## src/rtl/result_readback_unit.sv

```systemverilog
`timescale 1ns/1ps
`default_nettype none
// ============================================================================
// Module  : result_readback_unit
// Brief   : 8x8 result store with written flags; streams a slot range out
//           over a valid/ready port, one word per two cycles.
// Revision: 1.0
// ============================================================================
module result_readback_unit (
    input  logic       clk,
    input  logic       rst,
    input  logic       wr_en,
    input  logic [2:0] wr_addr,
    input  logic [7:0] wr_data,
    input  logic       clear,
    input  logic       start,
    input  logic [2:0] start_addr,
    input  logic [3:0] count,
    output logic [7:0] out_data,
    output logic [2:0] out_addr,
    output logic       out_stale,
    output logic       out_valid,
    input  logic       out_ready,
    output logic       out_last,
    output logic       busy,
    output logic       done
);

    localparam logic [1:0] S_IDLE  = 2'd0;
    localparam logic [1:0] S_FETCH = 2'd1;
    localparam logic [1:0] S_SEND  = 2'd2;
    localparam logic [1:0] S_DONE  = 2'd3;

    logic [7:0] r_mem [0:7];
    logic [7:0] r_flag;
    logic [1:0] r_state;
    logic [2:0] r_ptr;
    logic [3:0] r_remaining;
    logic [7:0] r_out_data;
    logic [2:0] r_out_addr;
    logic       r_out_stale;
    logic       r_out_last;

    logic [3:0] w_count_eff;
    logic       w_bypass;
    logic [7:0] w_flag_next;

    assign w_count_eff = (count > 4'd8) ? 4'd8 : count;
    assign w_bypass    = wr_en && (wr_addr == r_ptr);
    // A write in the same cycle as clear leaves its own flag set.
    assign w_flag_next = (clear ? 8'h00 : r_flag) | (wr_en ? (8'h01 << wr_addr) : 8'h00);

    always_ff @(posedge clk) begin
        if (!rst) begin
            for (int i = 0; i < 8; i++) begin
                r_mem[i] <= 8'h00;
            end
            r_flag <= 8'h00;
        end else begin
            if (wr_en) begin
                r_mem[wr_addr] <= wr_data;
            end
            r_flag <= w_flag_next;
        end
    end

    always_ff @(posedge clk) begin
        if (!rst) begin
            r_state     <= S_IDLE;
            r_ptr       <= 3'd0;
            r_remaining <= 4'd0;
            r_out_data  <= 8'h00;
            r_out_addr  <= 3'd0;
            r_out_stale <= 1'b0;
            r_out_last  <= 1'b0;
        end else begin
            case (r_state)
                S_IDLE: begin
                    if (start) begin
                        r_ptr       <= start_addr;
                        r_remaining <= w_count_eff;
                        r_state     <= (w_count_eff == 4'd0) ? S_DONE : S_FETCH;
                    end
                end
                S_FETCH: begin
                    // Forward a same-cycle write so the freshest product is streamed.
                    r_out_data  <= w_bypass ? wr_data : r_mem[r_ptr];
                    r_out_addr  <= r_ptr;
                    r_out_stale <= w_bypass ? 1'b0 : ~r_flag[r_ptr];
                    r_out_last  <= (r_remaining == 4'd1);
                    r_state     <= S_SEND;
                end
                S_SEND: begin
                    if (out_ready) begin
                        if (r_remaining == 4'd1) begin
                            r_state <= S_DONE;
                        end else begin
                            r_remaining <= r_remaining - 4'd1;
                            r_ptr       <= r_ptr + 3'd1;
                            r_state     <= S_FETCH;
                        end
                    end
                end
                S_DONE: begin
                    r_state <= S_IDLE;
                end
                default: begin
                    r_state <= S_IDLE;
                end
            endcase
        end
    end

    // Outputs are forced low for as long as reset is held, not just after its edge.
    assign out_valid = rst && (r_state == S_SEND);
    assign busy      = rst && (r_state != S_IDLE);
    assign done      = rst && (r_state == S_DONE);
    assign out_data  = {8{rst}} & r_out_data;
    assign out_addr  = {3{rst}} & r_out_addr;
    assign out_stale = rst && r_out_stale;
    assign out_last  = rst && r_out_last;

endmodule
`default_nettype wire

```

## config.mk

```make
export PLATFORM = asap7
export DESIGN_NAME = result_readback_unit
export DESIGN_NICKNAME = d
export VERILOG_FILES = /design/src/rtl/result_readback_unit.sv
export SDC_FILE = /design/constraint.sdc
export NUM_CORES = 1
export LEC_CHECK = 0
export CAP_MARGIN = 20
export CORE_ASPECT_RATIO = 0.75
export CORE_MARGIN = 2
export CORE_UTILIZATION = 46
export CORNER = WC
export CTS_CLUSTER_SIZE = 14
export DETAILED_ROUTE_END_ITERATION = 8
export DONT_BUFFER_PORTS = 1
export PLACE_DENSITY = 0.6
export SLEW_MARGIN = 20
export SYNTH_ARGS = -nofsm -noshare
export SYNTH_HDL_FRONTEND = slang
export SYNTH_SLANG_ARGS = --single-unit
```

## constraint.sdc

```tcl
# times in ps, capacitances in fF
create_clock -name clk -period 460 [get_ports clk]
set_input_delay 92 -clock clk [delete_from_list [all_inputs] [get_ports clk]]
set_output_delay 92 -clock clk [all_outputs]
set_load 0.5 [all_outputs]
```

Word-level counts from Yosys, hierarchy flattened
Memory sizes are Yosys's and may differ from the RTL's. A register that Yosys moved wholly into a read port is not among the register bits.
Cells that the tools add are included.
{"block": "word_totals", "register_bits": 22, "mem_count": 1, "in_bits": 24, "ram_bits": 64}
{"block": "op_classes", "n_lt_le_gt_ge": 2, "muxes": 26, "shift": 1, "eq_ne": 8, "n_bitwise": 4, "n_reduce_logical": 14, "n_addsub": 2}
{"name": "r_mem", "words": 8, "word_bits": 8, "read_ports": 1, "rd_clocked_by_memory_dff": 1, "write_ports": 8, "line_no": "34", "rtl": "logic [7:0] r_mem [0:7];"}
{"operator": "two-way mux 8 bit", "count": 3}
{"operator": "two-way mux 4 bit", "count": 4}
{"operator": "two-way mux 3 bit", "count": 4}
{"operator": "AND 8 bit", "count": 1}
{"operator": "two-way mux 2 bit", "count": 4}
{"operator": "bitwise OR 8 bit", "count": 1}
{"operator": "case mux 2 bit (4 select lines)", "count": 1}
{"operator": "case mux 4 bit (2 select lines)", "count": 1}
{"operator": "OR reduction 8 bit", "count": 1}
{"operator": "left shift 1 x 3 -> 8 bit (first input constant)", "count": 1}
{"operator": "two-way mux 1 bit", "count": 7}
{"operator": "logical AND 1 bit", "count": 6}
{"operator": "inequality test 2 bit (second input constant)", "count": 3}
{"operator": "case mux 3 bit (2 select lines)", "count": 1}
{"operator": "== test 2 bit (second input constant)", "count": 2}
{"operator": "== test 4 x 1 -> 1 bit (second input constant)", "count": 1}
{"operator": "greater-than comparator 4 bit (second input constant)", "count": 1}
{"operator": "zero test 4 bit", "count": 1}
{"operator": "less-than comparator 3 x 4 -> 1 bit (second input constant)", "count": 1}
{"operator": "AND reduction 4 bit", "count": 1}
{"operator": "nonzero test 2 bit", "count": 2}
{"operator": "subtractor 4 x 1 -> 4 bit (second input constant)", "count": 1}
{"operator": "adder 3 x 1 -> 3 bit (second input constant)", "count": 1}
{"operator": "AND 3 bit", "count": 1}
{"operator": "7 further kinds", "count": 7}

Longest topological paths before layout
Gate-level depths: netlist of the first run.
{"block": "depth", "depth_word": 6, "depth_mapped": 8}

Worst setup path before layout of the first run
OpenSTA, ideal clock, no wires.
{"block": "synth_timing", "path_type": "register to register", "from": "reg r_state[1]", "to": "reg r_remaining[1]", "path_slack_ps": 60.3, "t_arrival_ps": 372.3, "path_buffers": 3, "stages_incl_launch_ff": 9, "period_less_slack_ps": 399.7, "cell_sequence": "DFFHQNx1 AND2x2 AO21x1 OA211x2 BUFx6f BUFx12f OAI21x1 AO32x1 BUFx3"}
{"block": "synth_between", "elab_chain_len": 3, "elab_cells_between_ends": 8, "cone_classes": "eq/ne (4); mux (1); reduce/logical (3)"}
{"element": "start: declaration", "line_no": "36", "rtl": "logic [1:0] r_state;"}
{"element": "start signal: assignment", "line_no": "82", "rtl": "r_state <= (w_count_eff == 4'd0) ? S_DONE : S_FETCH;"}
{"element": "== test 2 bit or zero test 2 bit (tied branches)", "line_no": "77", "rtl": "case (r_state)"}
{"element": "inequality test 2 bit (no line) or nonzero test 2 bit (tied branches)"}
{"element": "AND reduction 4 bit (no line)"}
{"element": "end signal: assignment", "line_no": "81", "rtl": "r_remaining <= w_count_eff;"}
{"element": "end signal: assignment", "line_no": "98", "rtl": "r_remaining <= r_remaining - 4'd1;"}
{"element": "end: declaration", "line_no": "38", "rtl": "logic [3:0] r_remaining;"}
Parallel ways exist; a longest one is shown, timed or not.
A chain may end at the register's enable or synchronous reset.

Worst setup path in the final report of the first run
{"block": "layout_timing", "from": "reg r_state[0]", "to": "out done"}
{"block": "layout_between", "elab_chain_len": 2}
{"element": "== test 2 bit", "line_no": "117", "rtl": "assign done = rst && (r_state == S_DONE);"}
{"element": "logical AND 1 bit", "line_no": "117"}
{"element": "end: declaration", "line_no": "26", "rtl": "output logic done"}
Every way passes these cells.

==> results list, run 1 <==
* Dominant cell type by area after synthesis: DFFHQNx1_ASAP7_75t_R
- The layout has roughly 730 filler cells.
- For this block, the initial DRC count from the detailed router was 135.
- In this run the mean area of a mapped cell was ~0.12 µm².
* Final Cycle Share: 0.910
* Root Driver: BUFx4_ASAP7_75t_R
- Of all nets on the critical path, the largest fanout is 8.
- For this run, design rule violations remaining after detail routing come to 0.
* Cell area power density: between 6000 and 7000 nW/µm²
- Routability-driven placement finished with a final weighted congestion of 0.554.
* Total standard cell area after synthesis: just under 70 µm²
- STA classifies the critical path startpoint as a flip-flop.
- The final max-slew violation count is 0.
- Post-route setup TNS: 0 ps
- Arrival time of the worst setup path: between 300 and 400 ps
- The clock arrives with 7.93 ps of skew.
* Area fraction in compound gates after synthesis: 0.284
* Average via count per standard cell: 7.81
- Power consumption: roughly 0.42 mW
* Detailed Route WL: about 1600 µm
* Ys async rst share: 0
- Pin count of the biggest net entering global routing: 55
- Setup violations remaining at the end of the flow were counted as 0.
- Once the clock tree was built, the setup fixing pass inserted 0 buffers.
- Worst relative slew slack: 0.494
- The first global-routing pass estimated around 2300 µm of wire.
- Standard cell core area: roughly 140 µm²
- The initial utilization of the core area, before any placement, comes to 0.476.
* Share of the yosys chip area belonging to registers: 0.400
* Combinational family with the most area after synthesis: compound AO/OA/AOI/OAI gates
* XOR/XNOR share of the synthesized area: 0.00766
* Skew-Pair Late Insertion Delay: approximately 99 ps
- Top-area cell type share of the netlist area: 0.400
* Commonest cells after routing, fill and taps aside: DFFHQNx1_ASAP7_75t_R, INVx1_ASAP7_75t_R, AO21x1_ASAP7_75t_R
* H-tree levels: 3
- Endpoint required time on the critical path: 368 ps
* Share of synthesized cell area in and, or, nand and nor gates: 0.160
- Signed area change from the synthesized netlist to the final layout: 0.765%
* Number of global-route vias before repair: around 4000
* Die H: roughly 15 µm
* Post-layout instance area: 69.1 µm²
- In this run the deepest clock path goes through 2 buffers.
- Reported max-cap violation count: 0
- 40 I/O pins were placed.
- The placed instances occupy a cell area of approximately 66 µm².
* Leakage component of the power: 803 nW
- For this run, the number of Yosys warnings is 1.
* Flop and latch count out of synthesis: 94
* CP Capture Type: output pin
* X dimension of the die: roughly 18 µm
- The library cell used most frequently in the layout, excluding fill and tap cells, is DFFHQNx1_ASAP7_75t_R.
- For the pin with the worst max-slew slack, the measured transition is 162 ps.
* Share of synthesized cell area in full adder, half adder and majority cells: 0
- Count of cell types in the netlist: 28
* Post-detailed-route count of antenna-violating nets: 0
- The final layout contains approximately 550 nets.
- The count of buffers added on input and output ports is 0.
- Post-Route Utilization: 0.479
* Clock transition at the register clock pins on the worst setup and hold paths after CTS: about 44 ps
- Std cell rows: 38
* Unrepaired setup endpoints after global routing: false
- Global routing finished with a remaining overflow of 0.
- For this run, the top clock speed supported by timing is between 2000 and 2500 MHz.
- Among all flip-flop cells after synthesis, the most frequent one is DFFHQNx1_ASAP7_75t_R.
* Status: completed
- The number of antenna diodes in the final layout is 0.
- Die Area: 264 µm²
- Crit Path Class: flip-flop to output pin
- The smallest clock period supported by the final layout is computed as around 420 ps.
* Dpl hpwl: between 1000 and 1500 µm
* Clock Sink Count: between 90 and 100
- Count of final hold-check violations: 0
* Worst-case vdd ir drop: 1930 µV
- In this run the worst hold path is classified as primary input to flip-flop.
- Wirelength per Cell: around 2.6 µm
* Post-Syn Nets: between 500 and 600
* Area contributors post-synth: DFFHQNx1_ASAP7_75t_R, AO32x1_ASAP7_75t_R, AO22x1_ASAP7_75t_R
- Clock buffer count from CTS: 9
* Instance count of the mapped netlist: between 500 and 600
- Across every metal layer, demand over resource in global routing totals 0.0709.
- TritonCTS built the clock tree.
- Routed vias: about 4700
- In the final layout, the share of cells above drive strength 1 is 0.219.
* Pre-Repair DR Iteration Count: 4
-- metrics by stage --
step,setup slack (ps),hold slack [ps],cells
6_report,41.6,18.6,605
5_1_grt,28.5,9.51,605
4_1_cts,41.6,3.25,604
3_5_place_dp,48.6,94.2,577
3_3_place_gp,52.2,94.4,577
2_1_floorplan,60.3,92.5,560
-- worst max-delay path, stage by stage, from the launching register on --
cell and delay (ps):
DFFHQNx1_ASAP7_75t_R 119, INVx1_ASAP7_75t_R 59, AND3x1_ASAP7_75t_R 51
-- routing by layer --
metal	wire, µm	track usage
M2	716	0.192
M3	617	0.112
M4	189	0.0324
M5	37	0.0137
M6	0	0
M7	0	0
-- layout make-up --
class | instances | area [µm²] | share of cell area
Sequential cell | 94 | 27.4 | 0.397
Tap cell | 76 | 2.22 | 0.0321
Multi-Input combinational cell | 298 | 30.9 | 0.448
Clock inverter | 2 | 0.175 | 0.00253
Timing Repair Buffer | 26 | 1.97 | 0.0285
Clock buffer | 14 | 2.14 | 0.0310
Inverter | 95 | 4.21 | 0.0610
-- synth_stat cells, drive strengths merged, types with 12 or more instances --
master and number:
AND3 25, AO22 33, AO21 46, INV 95, OA21 22, NOR2 12, OA211 15, DFFHQN 94
AND2 29, NAND2 27, OR3 13, BUF 73, AO32 40
-- logic make-up (layout without fill, tap and decap cells) --
group           after synthesis  count (layout)
flops                        94              94
compound gates              175             175
buf+inv                     168             137
simple gates                120             120
xor+xnor                      3               3
-- final timing paths --
check / startpoint / end / slack [ps] / depth (start not counted)
setup / recovery: r_state[0]$_SDFFE_PN0P_ / done / 42 / 2
hold / removal: rst / r_mem[6][5]$_SDFFCE_PN0P_ / 19 / 1
setup reg to reg: r_state[1]$_SDFFE_PN0P_ / r_remaining[0]$_SDFFE_PN0P_ / 46 / 5
hold reg to reg: r_mem[2][4]$_SDFFCE_PN0P_ / r_mem[2][4]$_SDFFCE_PN0P_ / 95 / 2
-- flip-flops by register name, indices dropped and copies added (netlist names) --
name / flops
r_flag: 8
r_ptr: 3
r_out_last: 1
r_mem: 64
r_out_addr: 3
r_state: 2
r_remaining: 4
r_out_data: 8
r_out_stale: 1
-- repair_timing --
item,in CTS,in global routing
hold endpoints to repair,65,1
hold buffers,11,1
resized for setup,0,0
-- power breakdown --
part / internal [mW] / switching, mW / total, mW
logic: 0.0339 / 0.0381 / 0.0725
clock network: 0.0727 / 0.0661 / 0.139
registers: 0.200 / 0.00534 / 0.206
Power figures use the tool's default switching activity.
==> run 2, diff against run 1 <==
CORE_MARGIN = not set   (was 2)
==> results list, run 2 (synthesis results as in run 1) <==
* Status: completed
- The wire length after detailed routing was 1590 µm (+1.7%).
* Post-Route Skew: 6.82 ps (-1.11 ps)
* Dpl hpwl: 1080 µm (+0.34%)
- The min-delay analysis places its worst path in the category primary input to flip-flop.
- Root Driver: BUFx4_ASAP7_75t_R
* Clock buffer count from CTS: 9 (unchanged)
* Initial cell density of the core: 0.476 (unchanged)
* TritonCTS clock tree: done
- The endpoint identified for the worst register-to-register timing path is r_out_data[6]$_SDFFE_PN0P_.
* Fraction of final layout cells with drive strength greater than 1: 0.216 (-0.00296)
* Routed vias: 4828 (+2.1%)
- Worst Hold Launch: rst
- M2 wire length: 692 µm (-3.4%)
* Reported max-cap violation count: 0 (unchanged)
- Initial DRC count: 174 (+29%)
- Count of final hold-check violations: 0 (unchanged)
- The critical path is of the flip-flop to flip-flop type.
* Critical Path, Cell by Cell: BUFx2 -> AND2x2 -> AO21x1 -> OAI22x1 -> OR5x1 -> AND3x1
* Count of buffer and inverter cells on the critical path: 1 (unchanged)
- The largest registers in the layout are r_mem (64), r_flag (8), r_out_data (8).
* Wire length of the first global-routing pass: 2360 µm (+1.2%)
- Pre-Repair DR Iteration Count: 6 (+2)
- Post-detailed-route count of antenna-violating nets: 0 (unchanged)
- The final critical path time including I/O delays and setup came to 417 ps (-1.46 ps).
* Detail Route M3 WL: 658 µm (+6.6%)
- Arrival time of the worst setup path: 493 ps (+166 ps)
- The final RePlAce weighted congestion is 0.567 (+2.2%).
- Average via count per standard cell: 8.01 (+2.5%)
- CP Capture Type: flip-flop
- Clock transition at the register clock pins on the worst setup and hold paths after CTS: 42 ps (-2 ps)
- The number of H-tree levels is 3 (unchanged).
* Min-Delay Endpoint: r_mem[6][0]$_SDFFCE_PN0P_
- The worst setup path is launched from a flip-flop.
- The ratio of final minimum period to clock period was 0.906 (-0.00318).
- The count of buffers inserted at the top-level ports is 0 (unchanged).
- Max Clock Freq: 2400 MHz (+0.35%)
- Standard cell core area: 144 µm² (unchanged)
- Skew-Pair Late Insertion Delay: 97 ps (-2 ps)
- Sequential fraction of design power: 0.511 (+0.018)
* Overflow left after global routing: 0 (unchanged)
- Signed area change from the synthesized netlist to the final layout: 0.106%
- Startpoint of the worst-slack reg-to-reg timing path: r_ptr[0]$_SDFFE_PN0P_
- The detail-routed net length per standard cell is 2.63 µm (+2.1%).
* Die H: 12.6 µm (-14%)
- The worst path required time was 536 ps (+168 ps).
- Slowest stage cell on the critical path: DFFHQNx2_ASAP7_75t_R
- The final core utilization is 0.476 (-0.00314).
- Leakage component of the power: 792 nW (-1.3%)
- The relative max-transition margin was 0.475 (-0.0186).
- Total routing usage reported by global routing: 0.0951 (+0.0241)
- The number of cells on the worst hold path came to 1 (unchanged).
- Setup repair after global routing left no endpoint under its margin.
* Internal portion of total power: 0.296 mW (-3.5%)
- The total negative setup slack was 0 ps (unchanged).
* Max FFs per register: 64 (unchanged)
- The area of all placed cells without fillers came to 68.6 µm² (-0.65%).
- Setup Buffers After CTS: 0 (unchanged)
- Combinational share of power: 0.180 (+0.006)
- The instance area at placement was 65.9 µm² (unchanged).
- Worst-path fanout max: 22 (+14)
* Inserted Diodes: 0 (unchanged)
* Detail Route M4 WL: 202 µm (+6.9%)
- The post-placement setup slack was 52.8 ps (+4.13 ps).
- The pin count of the biggest net entering global routing came to 53 (-3.6%).
- IO Count: 40 (unchanged)
* Count of final max-slew check failures: 0 (unchanged)
* Power consumption: 0.402 mW (-3.5%)
- Die Area: 202 µm² (-23%)
* Clock Power Share: 0.309 (-0.024)
* Sw power: 0.106 mW (-3.7%)
- Clock tree buffer depth: 2 (unchanged)
* Cell area power density: 5860 nW/µm² (-2.9%)
- Commonest cells after routing, fill and taps aside: DFFHQNx1_ASAP7_75t_R, INVx1_ASAP7_75t_R, AO21x1_ASAP7_75t_R
* Post-route setup slack: 43.1 ps (+1.46 ps)
- The number of standard-cell rows in the floorplan is 38 (unchanged).
* Most common cell after layout, fill and taps aside: DFFHQNx1_ASAP7_75t_R
- Clock Sink Count: 94 (unchanged)
* Switching share of power: 0.262 (-0.000323)
- The stage delay of the slowest cell on the critical path was 120 ps (about the same).
- More flip-flops sit in one register than any other, and that register is r_mem.
- The maximum vdd ir drop came to 1580 µV (-18%).
* Number of failing setup endpoints in the final timing report: 0 (unchanged)
* Register-to-register path setup slack: 43 ps (-3 ps)
- Transition time of the tightest slew-check pin: 168 ps (+5.96 ps)
* # nets final: 546 (-0.36%)
- The width of the die came to 16.1 µm (-11%).
- The residual DRC count was 0 (unchanged).
- Among cell families on the critical path, the largest total delay comes from simple AND/OR/NAND/NOR gates.
- FF-to-FF path depth: 6 (+1)
- The via count of the first global-routing pass was 4061 (+1.3%).
* Fill cells: 773 (+5.3%)
run 2: stage by stage:
| stage | hold WS [ps] | cells |
|---|---|---|
| after global routing | 2.30 | 603 |
| after CTS | 3.28 | 603 |
| after floorplan | 92.5 | 560 |
| after global placement | 94.1 | 577 |
| after detailed placement | 94.8 | 577 |
| final | 13.3 | 603 |
run 2: metal layers:
metal  track usage  vias to the layer above  share of wire
M1               -                     1812              -
M5          0.0234                        0          0.021
M6               0                        0              0
M7               0                        -              0
M4          0.0351                       37           0.13
M3           0.157                      349           0.41
M2           0.254                     2630           0.44
run 2: how the worst max path moves through the flow:
stage                       startpoint                     endpoint  depth (start not counted)
5_1_grt          r_ptr[0]$_SDFFE_PN0P_   r_out_data[4]$_SDFFE_PN0P_                          6
6_report         r_ptr[0]$_SDFFE_PN0P_   r_out_data[6]$_SDFFE_PN0P_                          6
2_1_floorplan  r_state[1]$_SDFFE_PN0P_  r_remaining[1]$_SDFFE_PN0P_                          8
3_3_place_gp     r_ptr[0]$_SDFFE_PN0P_     r_out_stale$_SDFFE_PN0P_                          5
3_5_place_dp     r_ptr[0]$_SDFFE_PN0P_   r_out_data[6]$_SDFFE_PN0P_                          6
4_1_cts          r_ptr[0]$_SDFFE_PN0P_     r_out_stale$_SDFFE_PN0P_                          5
run 2: repair_timing:
action	CTS	global route
endpoints found under the hold margin	66	0
gates resized for setup	0	0
hold buffers	10	0
run 2: area by class of cell:
type                       count  area [µm²]  share of cell area
clock inverter                 1      0.0729             0.00106
clock buffer                  15        1.94              0.0283
multi-input combinational    298        30.9               0.451
tap                           76        2.22              0.0323
sequential                    94        27.4               0.400
inverter                      95        4.21              0.0614
timing repair buffer          24        1.82              0.0266
run 2: power groups by stage:
stage	registers, mW	logic (mW)	clock network [mW]
after CTS	0.206	0.0722	0.126
after detailed placement	0.214	0.0689	0
after floorplan	0.213	0.0707	0
after global placement	0.214	0.0685	0
final	0.206	0.0725	0.124
after global routing	0.206	0.0762	0.131
==> run 3, diff against run 2 <==
CORE_ASPECT_RATIO = 1.5   (was 0.75)
==> results list, run 3 (synthesis results as in run 1) <==
- The run finished with clean final reports.
- The count of fill cells added during filler insertion is 789 (+2.1%).
* Cell area power density: 5750 nW/µm² (-2.0%)
- The die boundary height was 16.9 µm (+35%).
* Pre-Repair DR Iteration Count: 4 (-2)
- Max Clock Freq: 2430 MHz (+1.1%)
* Slowest cell delay on critical path: 118 ps (about the same)
* Post-layout instance area: 69.7 µm² (+1.6%)
- The register clock-pin slew on the reported worst setup and hold paths was 42 ps (about the same).
- Power consumption: 0.401 mW (-0.39%)
- The number of clock sinks was 94 (unchanged).
- The antenna diode instance count came to 0 (unchanged).
- The aggregate global-route resource usage came to 0.0898 (-0.00527).
- Slowest stage cell on the critical path: DFFHQNx1_ASAP7_75t_R
- Detailed Route WL: 1470 µm (-7.4%)
- The number of H-tree levels came to 3 (unchanged).
- The worst path required time was 368 ps (-168 ps).
* Post-detailed-route count of antenna-violating nets: 0 (unchanged)
- Reg with most FFs: r_mem
* Min-Delay Path Class: primary input to flip-flop
- Worst-path fanout max: 8 (-64%)
- Number of global-route vias before repair: 4131 (+1.7%)
- The ratio of cells with drive above 1 in the final layout is 0.219 (+0.00296).
- Clock buffer count from CTS: 9 (unchanged)
- The library cell used most frequently in the layout, excluding fill and tap cells, is DFFHQNx1_ASAP7_75t_R.
* Setup Buffers After CTS: 0 (unchanged)
- Commonest cells after routing, fill and taps aside: DFFHQNx1_ASAP7_75t_R, INVx1_ASAP7_75t_R, AO21x1_ASAP7_75t_R
- The setup clock skew after layout was 7.11 ps (+0.297 ps).
- Critical Path, Cell by Cell: INVx1 -> AND3x1
- The actual transition at the worst max-transition pin came to 158 ps (-9.90 ps).
* Wirelength per Cell: 2.30 µm (-13%)
* Count of final max-slew check failures: 0 (unchanged)
* TritonCTS clock tree: done
* # nets final: 548 (+0.37%)
* Total DRC errors in the routed layout: 0 (unchanged)
- Biggest registers after layout: r_mem (64), r_flag (8), r_out_data (8)
- The detailed placer's ending HPWL came to 1030 µm (-4.3%).
- Average via count per standard cell: 7.17 (-11%)
- The core area was 148 µm² (+2.4%).
- The width of the die is 12.0 µm (-26%).
- Post-Route Utilization: 0.473 (-0.00369)
- Signed area change from the synthesized netlist to the final layout: 1.74%
* Element type at the critical path start: flip-flop
- The count of endpoints failing hold in the final timing report is 0 (unchanged).
- The worst setup path is of the flip-flop to output pin kind.
- Post-cts resize count: 0 (unchanged)
- Overflow left after global routing: 0 (unchanged)
* Std cell rows: 55 (+45%)
* Final Cycle Share: 0.896 (-0.00993)
* Initial DRC count: 135 (-22%)
- The worst setup path is captured at an output pin.
- The global-route wire length before repair came to 2220 µm (-5.7%).
- Routed vias: 4579 (-5.2%)
- Register-to-register path setup slack: 51 ps (+8 ps)
- Final hold slack: 9.40 ps (-3.86 ps)
* Clock tree buffer depth: 2 (unchanged)
- Reported max-cap violation count: 0 (unchanged)
- Placed cell areas: 66.8 µm² (+1.4%)
- The effective utilization at floorplan came to 0.465 (-0.0113).
- IO Count: 40 (unchanged)
- The maximum vdd ir drop came to 1870 µV (+18%).
* Routability congestion estimate from global placement: 0.568 (+0.26%)
* Skew-Pair Late Insertion Delay: 99 ps (+2 ps)
* Root Driver: BUFx4_ASAP7_75t_R
- Max FFs per register: 64 (unchanged)
- The area occupied by registers came to 27.4 µm² (unchanged).
- The total negative setup slack is 0 ps (unchanged).
- Shortest period the worst path allows: 412 ps (-4.57 ps)
- The die area is 203 µm² (+0.24%).
- The critical path arrival was 320 ps (-172 ps).
* Leakage component of the power: 794 nW (+0.28%)
* Worst relative slew slack: 0.506 (+0.0309)
* Area of combinational cells with multiple inputs: 30.9 µm² (unchanged)
- Total of buffers placed on input and output ports: 0 (unchanged)
- Pin count of the biggest net entering global routing: 53 (unchanged)
- Unrepaired setup endpoints after global routing: false
- Number of failing setup endpoints in the final timing report: 0 (unchanged)
-- run 3: cell type report --
type	instances	share of cell area
well taps	110	0.0460
multi-input cells	298	0.443
clock inverters	4	0.00627
repair buffers	26	0.0284
clock buffers	12	0.0222
flip-flops and latches	94	0.393
inverters	95	0.0604
-- run 3: path summary, 6_finish.rpt --
check                            start                          to  cells past startpoint
min reg2reg  r_mem[1][4]$_SDFFCE_PN0P_   r_mem[1][4]$_SDFFCE_PN0P_                      2
min                                rst        r_flag[0]$_SDFF_PN0_                      1
max            r_state[0]$_SDFFE_PN0P_                        done                      2
max reg2reg      r_ptr[0]$_SDFFE_PN0P_  r_out_data[6]$_SDFFE_PN0P_                      6
-- run 3: worst max-delay path, delay by kind of cell (launching register included) --
family                 cells  cell delay (ps)
and+or+nand+nor            1               49
DFF                        1              118
buffers and inverters      1               57
-- run 3: routing by layer --
| metal | global-route usage | vias to the layer above | routed length (µm) |
|---|---|---|---|
| M1 | - | 1816 | - |
| M2 | 0.189 | 2510 | 537 |
| M3 | 0.195 | 218 | 766 |
| M4 | 0.0262 | 35 | 128 |
| M5 | 0.0247 | 0 | 39 |
| M6 | 0 | 0 | 0 |
| M7 | 0 | - | 0 |
-- run 3: where the power goes --
group / switching, mW / total [mW] / internal, mW
Combinational: 0.0376 / 0.0719 / 0.0338
Clock: 0.0686 / 0.123 / 0.0544
Sequential: 0.00549 / 0.206 / 0.200
Total: 0.112 / 0.401 / 0.288
-- run 3: repair_timing --
action | CTS | global route
hold buffers | 12 | 1
hold endpoints to repair | 62 | 4
endpoints found under the setup margin | 0 | 0
-- run 3: through the flow --
step                setup WS [ps]  instances
finish                       47.6        639
global route                 30.5        639
CTS                          46.3        638
detailed placement           62.3        610
global placement             59.0        610
floorplan                    60.3        560
